[src/rtl/alu_pkg.sv]
`default_nettype none
// alu_pkg: funct codes and FSM state encoding shared by alu_control,
// the shifter and the result mux. Rev 1.0
package alu_pkg;

  localparam logic [5:0] SLL   = 6'b000000;
  localparam logic [5:0] ADD   = 6'b100000;
  localparam logic [5:0] SUB   = 6'b100010;
  localparam logic [5:0] AND   = 6'b100100;
  localparam logic [5:0] OR    = 6'b100101;
  localparam logic [5:0] SLT   = 6'b101010;
  localparam logic [5:0] MULTU = 6'b011001;
  localparam logic [5:0] MFHI  = 6'b010000;
  localparam logic [5:0] MFLO  = 6'b010010;
  localparam logic [5:0] NOP   = 6'b111111;

  typedef enum logic [1:0] {
    IDLE  = 2'd0,
    MUL   = 2'd1,
    WRITE = 2'd2
  } state_t;

endpackage
`default_nettype wire

[src/rtl/mul_counter.sv]
`default_nettype none
// mul_counter: MULTU iteration counter with clear/enable and a terminal flag.
// Rev 1.0
module mul_counter #(
  parameter int MUL_CYCLES = 32
) (
  input  logic clk,
  input  logic reset,
  input  logic clr_i,
  input  logic en_i,
  output logic last_o
);

  // Keep at least one bit so a single-cycle configuration still elaborates.
  localparam int              CW   = (MUL_CYCLES > 1) ? $clog2(MUL_CYCLES) : 1;
  localparam logic [CW-1:0]   LAST = CW'(MUL_CYCLES - 1);

  logic [CW-1:0] count_q;
  logic [CW-1:0] count_d;

  always_comb begin
    count_d = count_q;
    if (clr_i) begin
      count_d = '0;
    end else if (en_i) begin
      count_d = count_q + 1'b1;
    end
  end

  always_ff @(posedge clk) begin
    if (reset) begin
      count_q <= '0;
    end else begin
      count_q <= count_d;
    end
  end

  assign last_o = (count_q == LAST);

endmodule
`default_nettype wire

[src/rtl/alu_control.sv]
`default_nettype none
// alu_control: decodes the funct code into registered per-unit control codes
// and sequences MULTU, ending with a one-cycle HiLo write strobe. Rev 1.0
module alu_control
  import alu_pkg::*;
#(
  parameter int MUL_CYCLES = 32
) (
  input  logic       clk,
  input  logic       reset,
  input  logic [5:0] Signal,
  output logic [5:0] SignaltoALU,
  output logic [5:0] SignaltoSHT,
  output logic [5:0] SignaltoMULTU,
  output logic [5:0] SignaltoMUX,
  output logic       hiloWrite,
  output logic       busy
);

  state_t     state_q;
  logic [5:0] alu_q, sht_q, mul_q, mux_q;
  logic       hilo_q, busy_q;
  logic       last;

  // Counter is held at zero whenever idle, so it starts from 0 on entry to MUL.
  mul_counter #(
    .MUL_CYCLES (MUL_CYCLES)
  ) u_mul_counter (
    .clk    (clk),
    .reset  (reset),
    .clr_i  (state_q == IDLE),
    .en_i   ((state_q == MUL) && !last),
    .last_o (last)
  );

  always_ff @(posedge clk) begin
    if (reset) begin
      state_q <= IDLE;
      alu_q   <= NOP;
      sht_q   <= NOP;
      mul_q   <= NOP;
      mux_q   <= NOP;
      hilo_q  <= 1'b0;
      busy_q  <= 1'b0;
    end else begin
      case (state_q)
        IDLE: begin
          alu_q  <= NOP;
          sht_q  <= NOP;
          mul_q  <= NOP;
          mux_q  <= NOP;
          hilo_q <= 1'b0;
          busy_q <= 1'b0;
          case (Signal)
            ADD, SUB, AND, OR, SLT: begin
              alu_q <= Signal;
              mux_q <= Signal;
            end
            SLL: begin
              sht_q <= SLL;
              mux_q <= SLL;
            end
            MFHI, MFLO: mux_q <= Signal;
            MULTU: begin
              mul_q   <= MULTU;
              busy_q  <= 1'b1;
              state_q <= MUL;
            end
            default: ;
          endcase
        end
        MUL: begin
          if (last) begin
            mul_q   <= NOP;
            hilo_q  <= 1'b1;
            state_q <= WRITE;
          end
        end
        WRITE: begin
          alu_q   <= NOP;
          sht_q   <= NOP;
          mul_q   <= NOP;
          mux_q   <= NOP;
          hilo_q  <= 1'b0;
          busy_q  <= 1'b0;
          state_q <= IDLE;
        end
        default: state_q <= IDLE;
      endcase
    end
  end

  assign SignaltoALU   = alu_q;
  assign SignaltoSHT   = sht_q;
  assign SignaltoMULTU = mul_q;
  assign SignaltoMUX   = mux_q;
  assign hiloWrite     = hilo_q;
  assign busy          = busy_q;

endmodule
`default_nettype wire

[config.mk]
export PLATFORM = ihp-sg13g2
export DESIGN_NAME = alu_control
export DESIGN_NICKNAME = d
export VERILOG_FILES = /design/src/rtl/alu_pkg.sv /design/src/rtl/mul_counter.sv /design/src/rtl/alu_control.sv
export SDC_FILE = /design/constraint.sdc
export NUM_CORES = 1
export LEC_CHECK = 0
export BUFFER_PORTS_ARGS = -buffer_cell sg13g2_buf_2
export CAP_MARGIN = 20
export CORE_UTILIZATION = 35
export CTS_CLUSTER_DIAMETER = 200
export DETAILED_ROUTE_END_ITERATION = 12
export HOLD_SLACK_MARGIN = 0.08
export PLACE_DENSITY = 0.65
export RECOVER_POWER = 100
export SYNTH_ARGS = -nofsm -noshare
export SYNTH_HDL_FRONTEND = slang
export SYNTH_SLANG_ARGS = --single-unit
export TNS_END_PERCENT = 50
[constraint.sdc]
create_clock -name clk -period 1.2 [get_ports clk]
set_input_delay 0.24 -clock clk [delete_from_list [all_inputs] [get_ports clk]]
set_output_delay 0.24 -clock clk [all_outputs]
set_load 0.1 [all_outputs]
==> results.py, run 1 <==
metrics = {
    "outcome": {
        "status": "complete, no violations",
    },
    "worst_setup_path": {
        "crit_cells": 1,
        "crit_slowest_cell": "buf_1",
        "required_ns": 0.96,
        "reg2reg_depth": 4,
        "critical-path-top-delay-family": "buffers and inverters",
        "path_cells": "buf_1",
        "cp-end-kind": "output pin",
        "ff2ff_setup_slack_ns": 0.29,
        "critPathMaxFanout": 7,
        "worstPathArrival_ns": 0.78,
        "start_kind": "flip-flop",
        "worst-path-buf-inv": 1,
        "slowest_delay_ns": 0.37,
        "crit_type": "flip-flop to output pin",
        "r2r-start": "state_q[1]$_SDFFE_PP0P_",
        "regToRegEndpoint": "SignaltoMUX[4]$_SDFFE_PP1P_",
    },
    "layout": {
        "drive_gt1_frac": 0.0650,
        "multi_input_area_sq_um": 871,
        "regArea_sq_um": 1080,
        "syn2layout_area_growth_pct": 17.7,
        "nets": 208,
        "nFillCells": 401,
        "finalNonFillerCells": 200,
        "insertedDiodeCount": 0,
    },
    "routing": {
        "avgViaCountPerCell": 5.36,
        "metal2_length_mm": 2.09,
        "avgRoutedWirePerCell_microns": 20.7,
        "first_pass_iters": 4,
        "route.metal3.wl_mm": 2.00,
        "wl_mm": 4.15,
        "dr_total_vias": 1072,
        "wl_metal4_microns": 56,
        "initialDrtViolationCount": 36,
        "drtAntennaViolNets": 0,
        "drcViolationCount": 0,
    },
    "synth": {
        "ys_types": 29,
        "synthFlopType": "dfrbpq_1",
        "yosys.area.top_type": "dfrbpq_1",
        "synth_seq_cells": 22,
        "synth_comb_area_leader": "simple AND/OR/NAND/NOR gates",
        "synthXorXnorAreaFrac": 0,
        "ys_top_cells_by_area": "dfrbpq_1 49%, a22oi_1 5.4%, buf_1 4.6%",
        "seq_area_frac_synth": 0.489,
        "netlist_instances": 147,
        "yosysWarningCount": 1,
        "synth_top_cell_area_share": 0.489,
        "synth_compound_area_frac": 0.154,
        "synthMuxAreaShare": 0.00823,
        "syn_area_per_cell_sq_um": 15.0,
        "yosys.area_share.simple": 0.237,
        "syn_area_sq_um": 2210,
    },
    "floorplanning": {
        "coreArea_sq_um": 5950,
        "taps": 0,
        "num_io_pins": 34,
        "fp.dieH_microns": 114,
        "die_area_sq_um": 13100,
        "start_util": 0.371,
        "die_x_microns": 114,
        "rows": 20,
    },
    "power_and_ir_drop": {
        "vdd.ir_drop.worst_mv": 4.90,
        "p_leak_uw": 0.212,
        "power_density_nw_per_um2": 547,
        "power.total_uw": 1420,
    },
    "placed_design": {
        "dp.cells": 193,
        "place_congestion": 0.489,
        "io_buffers": 29,
        "hpwlAfterDp_mm": 3.28,
    },
    "sta": {
        "slew_headroom": 0.831,
        "slew_viol_final": 0,
        "hold_viol": 0,
        "setup_tns_ns": 0,
        "tightest_slew_ns": 0.424,
        "fin_crit_sh": 0.854,
        "fmax_mhz": 976,
        "layout_min_cycle_time_ns": 1.02,
        "drv_fanout": 0,
        "rsz0062_at_grt": "no",
        "setup_viol": 0,
        "finalClockSkew_ns": 0.00329,
    },
    "cts": {
        "hold_buffers": 0,
        "cts_buffers": 5,
        "clock_path_buffers": 2,
        "clock_latency_ns": 0.19,
        "root_buffer": "buf_4",
        "cts_num_sinks": 22,
        "postCtsSetupBuffers": 0,
        "cts_resized": 0,
        "clk_pin_slew_ns": 0.04,
        "h-tree-depth": 2,
        "tritoncts": "done",
    },
    "worst_hold_path": {
        "holdPathStages": 4,
        "worstHoldPathType": "input pin to flip-flop",
        "min_to": "u_mul_counter.count_q[3]$_SDFFE_PP0P_",
        "hold_start": "reset",
    },
    "global_routing": {
        "antenna_found_initial": 0,
        "grt_pass1_wl_mm": 6.87,
        "grt_pass1_vias": 1182,
        "overflow": 0,
        "grtUsageTotal": 0.0476,
        "grt_max_degree": 9,
    },
    "run": {
        "drv_cap": 0,
    },
}
## synth_stat cells, types with 3 or more instances
library cell	number
or2_1	4
a22oi_1	11
nand2_1	5
dfrbpq_1	22
nor3_1	10
inv_1	15
buf_1	14
nor2b_1	4
o21ai_1	9
a21oi_1	11
nand2b_1	6
and2_1	4
nor2_1	9
nor4_1	3
## sequential cells by signal, indices dropped and copies added, names as in the netlist
register and flops:
busy 1, hiloWrite 1, SignaltoSHT 1, state_q 2
SignaltoALU 5, SignaltoMULTU 1, SignaltoMUX 6, u_mul_counter.count_q 5
## layout make-up
type                       instances  area share
sequential                        22       0.415
clock buffer                       5      0.0280
multi-input combinational         91       0.335
tie                               26      0.0727
clock inverter                     2     0.00419
timing repair buffer              39       0.113
inverter                          15      0.0314
## through the flow
step / area (sq um) / util / hold WS, ns / setup slack (ns)
global route: 2600 / 0.436 / 0.270 / 0.116
detailed placement: 2570 / 0.431 / 0.292 / 0.150
floorplan: 2390 / - / 0.270 / 0.0593
finish: 2600 / 0.436 / 0.252 / 0.175
CTS: 2650 / 0.445 / 0.254 / 0.282
global placement: 2570 / 0.431 / 0.285 / 0.163
## where the power goes
group / internal (uW) / total, uW / switching, uW
sequential: 944 / 947 / 3.07
clock: 159 / 327 / 168
combinational: 32.2 / 147 / 115
total: 1140 / 1420 / 286
## how the worst max path moves through the flow
stage,endpoint,start,slack [ns]
global placement,SignaltoMUX[4]$_SDFFE_PP1P_,Signal[2],0.16
global route,SignaltoSHT[5],SignaltoSHT[4]$_SDFFE_PP1P_,0.12
floorplan,SignaltoSHT[1],SignaltoSHT[4]$_SDFFE_PP1P_,0.06
finish,SignaltoSHT[4],SignaltoSHT[4]$_SDFFE_PP1P_,0.18
CTS,SignaltoSHT[2],SignaltoSHT[4]$_SDFFE_PP1P_,0.28
detailed placement,SignaltoMUX[4]$_SDFFE_PP1P_,Signal[2],0.15
## metal layers
layer | track usage | part of all wire
Metal5 | 0 | 0
Metal4 | 0 | 0.014
Metal2 | 0.113 | 0.50
Metal3 | 0.0807 | 0.48
## cells by family after synthesis
group / count (synthesis)
AO/OA/AOI/OAI: 34
other: 1
AND/OR/NAND/NOR: 56
buffers and inverters: 33
flip-flops: 22
multiplexers: 1
## cell usage in the layout, fill, tap and decap left out, types with 3 or more instances in the layout
cell type  Yosys  routed
or2_1          4       5
nor2_1         9      10
a22oi_1       11      11
dfrbpq_1      22      22
buf_2          2       6
a21oi_1       11      12
nor4_1         3       3
buf_1         14      33
o21ai_1        9       9
buf_4          1       5
inv_1         15      17
nor2b_1        4       4
nand2b_1       6       6
and2_1         4       4
tiehi          1      26
nand2_1        5       5
nor3_1        10      10
Power figures use the tool's default switching activity.
==> inputs of run 2 (changes only) <==
--- a/config.mk
+++ b/config.mk
@@ -7,12 +7,14 @@
 export LEC_CHECK = 0
 export BUFFER_PORTS_ARGS = -buffer_cell sg13g2_buf_2
 export CAP_MARGIN = 20
+export CORE_MARGIN = 22
 export CORE_UTILIZATION = 35
 export CTS_CLUSTER_DIAMETER = 200
 export DETAILED_ROUTE_END_ITERATION = 12
 export HOLD_SLACK_MARGIN = 0.08
 export PLACE_DENSITY = 0.65
 export RECOVER_POWER = 100
+export SETUP_SLACK_MARGIN = 0.4
 export SYNTH_ARGS = -nofsm -noshare
 export SYNTH_HDL_FRONTEND = slang
 export SYNTH_SLANG_ARGS = --single-unit
==> run 2 against run 1 <==
  * Via count is 8.8% higher
  * Final area is 19% higher
  * Clock-buffer cell count unchanged
  * Register-to-register slack is essentially flat
  * Combinational power up 20%
  * Total power rose by 1.9%
  * Largest cell class unchanged
==> results.py, run 2 (synthesized netlist as in run 1, its figures left out) <==
metrics = {
    "cts": {
        "cts_buffers": 5,
        "clock_latency_ns": 0.19,
        "tritoncts": "done",
        "clk_pin_slew_ns": 0.05,
        "cts_num_sinks": 22,
        "hold_buffers": 0,
        "root_buffer": "buf_4",
        "clock_path_buffers": 2,
        "h-tree-depth": 2,
    },
    "worst_setup_path": {
        "crit_type": "flip-flop to output pin",
        "reg2reg_depth": 5,
        "crit_slowest_cell": "buf_1",
        "start_kind": "flip-flop",
        "ff2ff_setup_slack_ns": 0.30,
        "worst-path-buf-inv": 1,
        "critical-path-top-delay-family": "buffers and inverters",
        "r2r-start": "u_mul_counter.count_q[1]$_SDFFE_PP0P_",
        "path_cells": "buf_1",
        "cp-end-kind": "output pin",
        "required_ns": 0.96,
        "critPathMaxFanout": 2,
        "slowest_delay_ns": 0.36,
        "regToRegEndpoint": "SignaltoMULTU[2]$_SDFFE_PP1P_",
        "worstPathArrival_ns": 0.75,
    },
    "floorplanning": {
        "coreArea_sq_um": 5990,
        "die_x_microns": 123,
        "num_io_pins": 34,
        "start_util": 0.368,
        "rows": 20,
        "fp.dieH_microns": 123,
        "die_area_sq_um": 15200,
        "taps": 0,
    },
    "worst_hold_path": {
        "worstHoldPathType": "input pin to flip-flop",
        "hold_start": "Signal[2]",
        "holdPathStages": 3,
        "min_to": "SignaltoALU[2]$_SDFFE_PP1P_",
    },
    "global_routing": {
        "grtUsageTotal": 0.0436,
        "overflow": 0,
        "antenna_found_initial": 0,
        "grt_pass1_wl_mm": 7.40,
        "grt_max_degree": 9,
        "grt_pass1_vias": 1182,
    },
    "power_and_ir_drop": {
        "p_sw_uw": 289,
        "p_leak_uw": 0.197,
        "p_int_uw": 1160,
        "power_frac_seq": 0.655,
        "p_sw_frac": 0.199,
        "combPwrFrac": 0.122,
        "clkPwrFrac": 0.223,
        "power_density_nw_per_um2": 469,
        "vdd.ir_drop.worst_mv": 2.81,
    },
    "layout": {
        "final_cell_mix": "38 x buf_1, 26 x tiehi, 18 x dfrbpq_1, 17 x inv_1, 12 x a21oi_1",
        "finalInstanceArea_sq_um": 3090,
        "nFillCells": 362,
        "syn2layout_area_growth_pct": 40.0,
        "drive_gt1_frac": 0.165,
        "layout_commonest_cell": "buf_1",
        "largest_register_ffs": 6,
        "nets": 226,
        "insertedDiodeCount": 0,
    },
    "placed_design": {
        "hpwlAfterDp_mm": 3.35,
        "io_buffers": 29,
        "place_congestion": 0.537,
        "placed_cell_area_sq_um": 2570,
    },
    "sta": {
        "hold_viol": 0,
        "setup_tns_ns": 0,
        "layout_min_cycle_time_ns": 0.990,
        "tightest_slew_ns": 0.438,
        "slew_headroom": 0.825,
        "setup_viol": 0,
        "fmax_mhz": 1010,
        "slew_viol_final": 0,
        "finalClockSkew_ns": 0.00380,
        "drv_fanout": 0,
        "rsz0062_at_grt": "yes",
        "fin_crit_sh": 0.825,
    },
    "routing": {
        "dr_total_vias": 1166,
        "wl_mm": 4.98,
        "drtAntennaViolNets": 0,
        "first_pass_iters": 4,
        "initialDrtViolationCount": 62,
        "drcViolationCount": 0,
        "avgViaCountPerCell": 5.35,
        "avgRoutedWirePerCell_microns": 22.9,
    },
    "run": {
        "drv_cap": 0,
    },
    "outcome": {
        "status": "complete, no violations",
    },
}
run 2: how the worst max path moves through the flow:
stage	startpoint	endpoint	slack, ns	depth (start not counted)
5_1_grt	SignaltoMUX[5]$_SDFFE_PP1P_	SignaltoMUX[5]	0.16	1
6_report	SignaltoMUX[5]$_SDFFE_PP1P_	SignaltoMUX[5]	0.21	1
3_3_place_gp	Signal[2]	SignaltoALU[2]$_SDFFE_PP1P_	0.22	5
2_1_floorplan	SignaltoSHT[4]$_SDFFE_PP1P_	SignaltoSHT[1]	0.33	1
4_1_cts	SignaltoMUX[2]$_SDFFE_PP1P_	SignaltoMUX[2]	0.36	1
3_5_place_dp	Signal[2]	SignaltoALU[1]$_SDFFE_PP1P_	0.17	5
run 2: power by group through the flow:
stage	logic [uW]	registers, uW	clock network [uW]
6_report	177	949	322
5_1_grt	189	948	359
4_1_cts	170	949	336
3_5_place_dp	149	960	0
3_3_place_gp	150	960	0
2_1_floorplan	92.1	993	0
run 2: layout make-up:
type | instances | area, sq um | area share
tie | 26 | 189 | 0.0611
multi-input combinational | 91 | 902 | 0.292
clock inverter | 2 | 10.9 | 0.00353
inverter | 15 | 81.6 | 0.0264
sequential | 22 | 1090 | 0.351
timing repair buffer | 57 | 748 | 0.242
clock buffer | 5 | 72.6 | 0.0235
run 2: timing repair:
item	in CTS	in global routing
setup buffers	14	4
pin swaps	14	11
gates resized for setup	46	19
setup endpoints to repair	43	42
run 2: layer usage:
metal	GRT usage	routed length, microns	part of all wire	vias up
Metal4	0	142	0.028	0
Metal3	0.0689	2070	0.42	36
Metal5	0	0	0	-
Metal1	-	-	-	624
Metal2	0.111	2770	0.56	506
run 2: worst register-to-register path, stage delays in order (launching register included):
cell and delay [ns]:
dfrbpq_1 0.19, nand3_1 0.15, buf_1 0.11, nor3_1 0.19
o21ai_1 0.10, nand2b_1 0.05
run 2: through the flow:
| stage | hold slack (ns) | std cells | utilization | setup slack (ns) | power [uW] |
|---|---|---|---|---|---|
| after floorplan | 0.270 | 172 | - | 0.326 | 1090 |
| after global placement | 0.286 | 193 | 0.429 | 0.216 | 1110 |
| after detailed placement | 0.290 | 193 | 0.429 | 0.170 | 1110 |
| after CTS | 0.223 | 214 | 0.529 | 0.356 | 1450 |
| after global routing | 0.225 | 218 | 0.516 | 0.163 | 1500 |
| final | 0.232 | 218 | 0.516 | 0.210 | 1450 |
==> inputs of run 3 (changes only) <==
==> constraint.sdc (replaced) <==
create_clock -name clk -period 1 [get_ports clk]
set_input_delay 0.2 -clock clk [delete_from_list [all_inputs] [get_ports clk]]
set_output_delay 0.2 -clock clk [all_outputs]
set_load 0.1 [all_outputs]
==> run 3 against run 2 <==
  * Worst hold slack got worse by 0.031 ns
  * Routed wire length is 0.28% lower
  * Via count increased by 0.51%
  * Die area unchanged
  * Clock-buffer cell count is 1 higher
  * Clock skew rose by 0.0035 ns
  * Combinational power up 24%
  * Final area increased by 5.3%
  * Non-clock buffer count increased by 5
  * Critical endpoint is now SignaltoSHT[2]
==> results.py, run 3 (synthesized netlist as in run 1, its figures left out) <==
metrics = {
    "sta": {
        "rsz0062_at_grt": "yes",
        "setup_viol": 0,
        "slew_viol_final": 0,
        "finalClockSkew_ns": 0.00732,
        "slew_headroom": 0.913,
        "fin_crit_sh": 0.873,
        "drv_fanout": 0,
        "tightest_slew_ns": 0.219,
        "layout_min_cycle_time_ns": 0.873,
        "setup_tns_ns": 0,
        "fin_ws_ns": 0.127,
        "hold_viol": 0,
        "fmax_mhz": 1150,
    },
    "routing": {
        "route.metal3.wl_mm": 2.09,
        "avgRoutedWirePerCell_microns": 22.2,
        "first_pass_iters": 4,
        "drtAntennaViolNets": 0,
        "wl_mm": 4.97,
        "initialDrtViolationCount": 64,
        "dr_total_vias": 1172,
        "drcViolationCount": 0,
        "metal2_length_mm": 2.76,
        "wl_metal4_microns": 120,
        "avgViaCountPerCell": 5.23,
    },
    "layout": {
        "nFillCells": 358,
        "nets": 231,
        "layout_commonest_cell": "buf_1",
        "largest_register_ffs": 6,
        "insertedDiodeCount": 0,
        "final_cell_mix": "28 x buf_1, 26 x tiehi, 18 x buf_2, 16 x inv_1, 14 x dfrbpq_1",
        "multi_input_area_sq_um": 953,
        "finalInstanceArea_sq_um": 3250,
        "regArea_sq_um": 1090,
        "drive_gt1_frac": 0.290,
        "finalNonFillerCells": 224,
        "syn2layout_area_growth_pct": 47.5,
    },
    "worst_setup_path": {
        "worstPathArrival_ns": 0.67,
        "worst-path-buf-inv": 2,
        "cp-end-kind": "output pin",
        "reg2reg_depth": 4,
        "ff2ff_setup_slack_ns": 0.13,
        "crit_slowest_cell": "dfrbpq_1",
        "regToRegEndpoint": "SignaltoMUX[5]$_SDFFE_PP1P_",
        "path_cells": "buf_8 -> buf_4",
        "crit_type": "flip-flop to output pin",
        "start_kind": "flip-flop",
        "critical-path-top-delay-family": "buffers and inverters",
        "r2r-start": "state_q[1]$_SDFFE_PP0P_",
        "slowest_delay_ns": 0.21,
        "required_ns": 0.80,
        "critPathMaxFanout": 5,
    },
    "global_routing": {
        "grt_max_degree": 9,
        "grtUsageTotal": 0.0447,
        "antenna_found_initial": 0,
        "grt_pass1_wl_mm": 7.61,
        "grt_pass1_vias": 1240,
        "overflow": 0,
    },
    "outcome": {
        "status": "complete, no violations",
    },
    "cts": {
        "clock_latency_ns": 0.20,
        "tritoncts": "done",
        "root_buffer": "buf_4",
        "cts_buffers": 5,
        "cts_num_sinks": 22,
        "clock_path_buffers": 2,
        "hold_buffers": 0,
        "clk_pin_slew_ns": 0.05,
        "h-tree-depth": 2,
    },
    "placed_design": {
        "placed_cell_area_sq_um": 2650,
        "dp_slack_ns": 0.0440,
        "hpwlAfterDp_mm": 3.37,
        "place_congestion": 0.506,
        "dp.cells": 194,
        "io_buffers": 29,
    },
    "power_and_ir_drop": {
        "vdd.ir_drop.worst_mv": 3.11,
        "power.total_uw": 1770,
        "p_sw_uw": 365,
        "power_frac_seq": 0.644,
        "p_sw_frac": 0.206,
        "p_int_uw": 1410,
        "combPwrFrac": 0.124,
        "clkPwrFrac": 0.233,
        "power_density_nw_per_um2": 545,
        "p_leak_uw": 0.188,
    },
    "floorplanning": {
        "coreArea_sq_um": 5990,
        "rows": 20,
        "die_x_microns": 123,
        "die_area_sq_um": 15200,
        "start_util": 0.368,
        "fp.dieH_microns": 123,
        "taps": 0,
        "num_io_pins": 34,
    },
    "worst_hold_path": {
        "holdPathStages": 2,
        "hold_start": "reset",
        "worstHoldPathType": "input pin to flip-flop",
        "min_to": "busy$_SDFFE_PP0P_",
    },
    "run": {
        "drv_cap": 0,
    },
}
## run 3: cell count changes in the layout (fill, tap and decap cells not counted), sizes merged
cell / delta
buf: +6
## run 3: through the flow
step / util / hold slack [ns]
2_1_floorplan: - / 0.270
3_3_place_gp: 0.443 / 0.282
3_5_place_dp: 0.443 / 0.290
4_1_cts: 0.525 / 0.200
5_1_grt: 0.543 / 0.197
6_report: 0.543 / 0.201
## run 3: per-layer routing
metal,GRT usage,vias up,part of all wire
Metal1,-,632,-
Metal2,0.117,517,0.56
Metal3,0.0680,23,0.42
Metal4,0,0,0.024
Metal5,0,-,0
## run 3: area by class of cell
cell class / instances / area share
Sequential cell: 22 / 0.336
Clock buffer: 6 / 0.0245
Tie cell: 26 / 0.0580
Inverter: 15 / 0.0257
Multi-Input combinational cell: 91 / 0.293
Clock inverter: 2 / 0.00335
Timing Repair Buffer: 62 / 0.260
## run 3: worst max path at each step
stage / startpoint / to / cells after the start
4_1_cts: busy$_SDFFE_PP0P_ / busy / 1
6_report: SignaltoSHT[4]$_SDFFE_PP1P_ / SignaltoSHT[2] / 2
3_5_place_dp: Signal[2] / SignaltoMUX[3]$_SDFFE_PP1P_ / 6
3_3_place_gp: Signal[2] / SignaltoMUX[4]$_SDFFE_PP1P_ / 6
5_1_grt: state_q[1]$_SDFFE_PP0P_ / SignaltoMUX[5]$_SDFFE_PP1P_ / 4
2_1_floorplan: SignaltoSHT[4]$_SDFFE_PP1P_ / SignaltoSHT[1] / 1
## run 3: power by group through the flow
stage	Clock [uW]	Combinational [uW]	Sequential, uW
5_1_grt	466	236	1140
3_3_place_gp	0	185	1150
6_report	413	219	1140
4_1_cts	419	206	1140
3_5_place_dp	0	187	1150
2_1_floorplan	0	121	1190
## run 3: timing repair
item	4_1_cts	5_1_grt
resized for setup	35	30
cloned	0	0
hold endpoints to repair	0	0
pin swaps	12	4
setup buffers	17	5
endpoints found under the setup margin	44	44
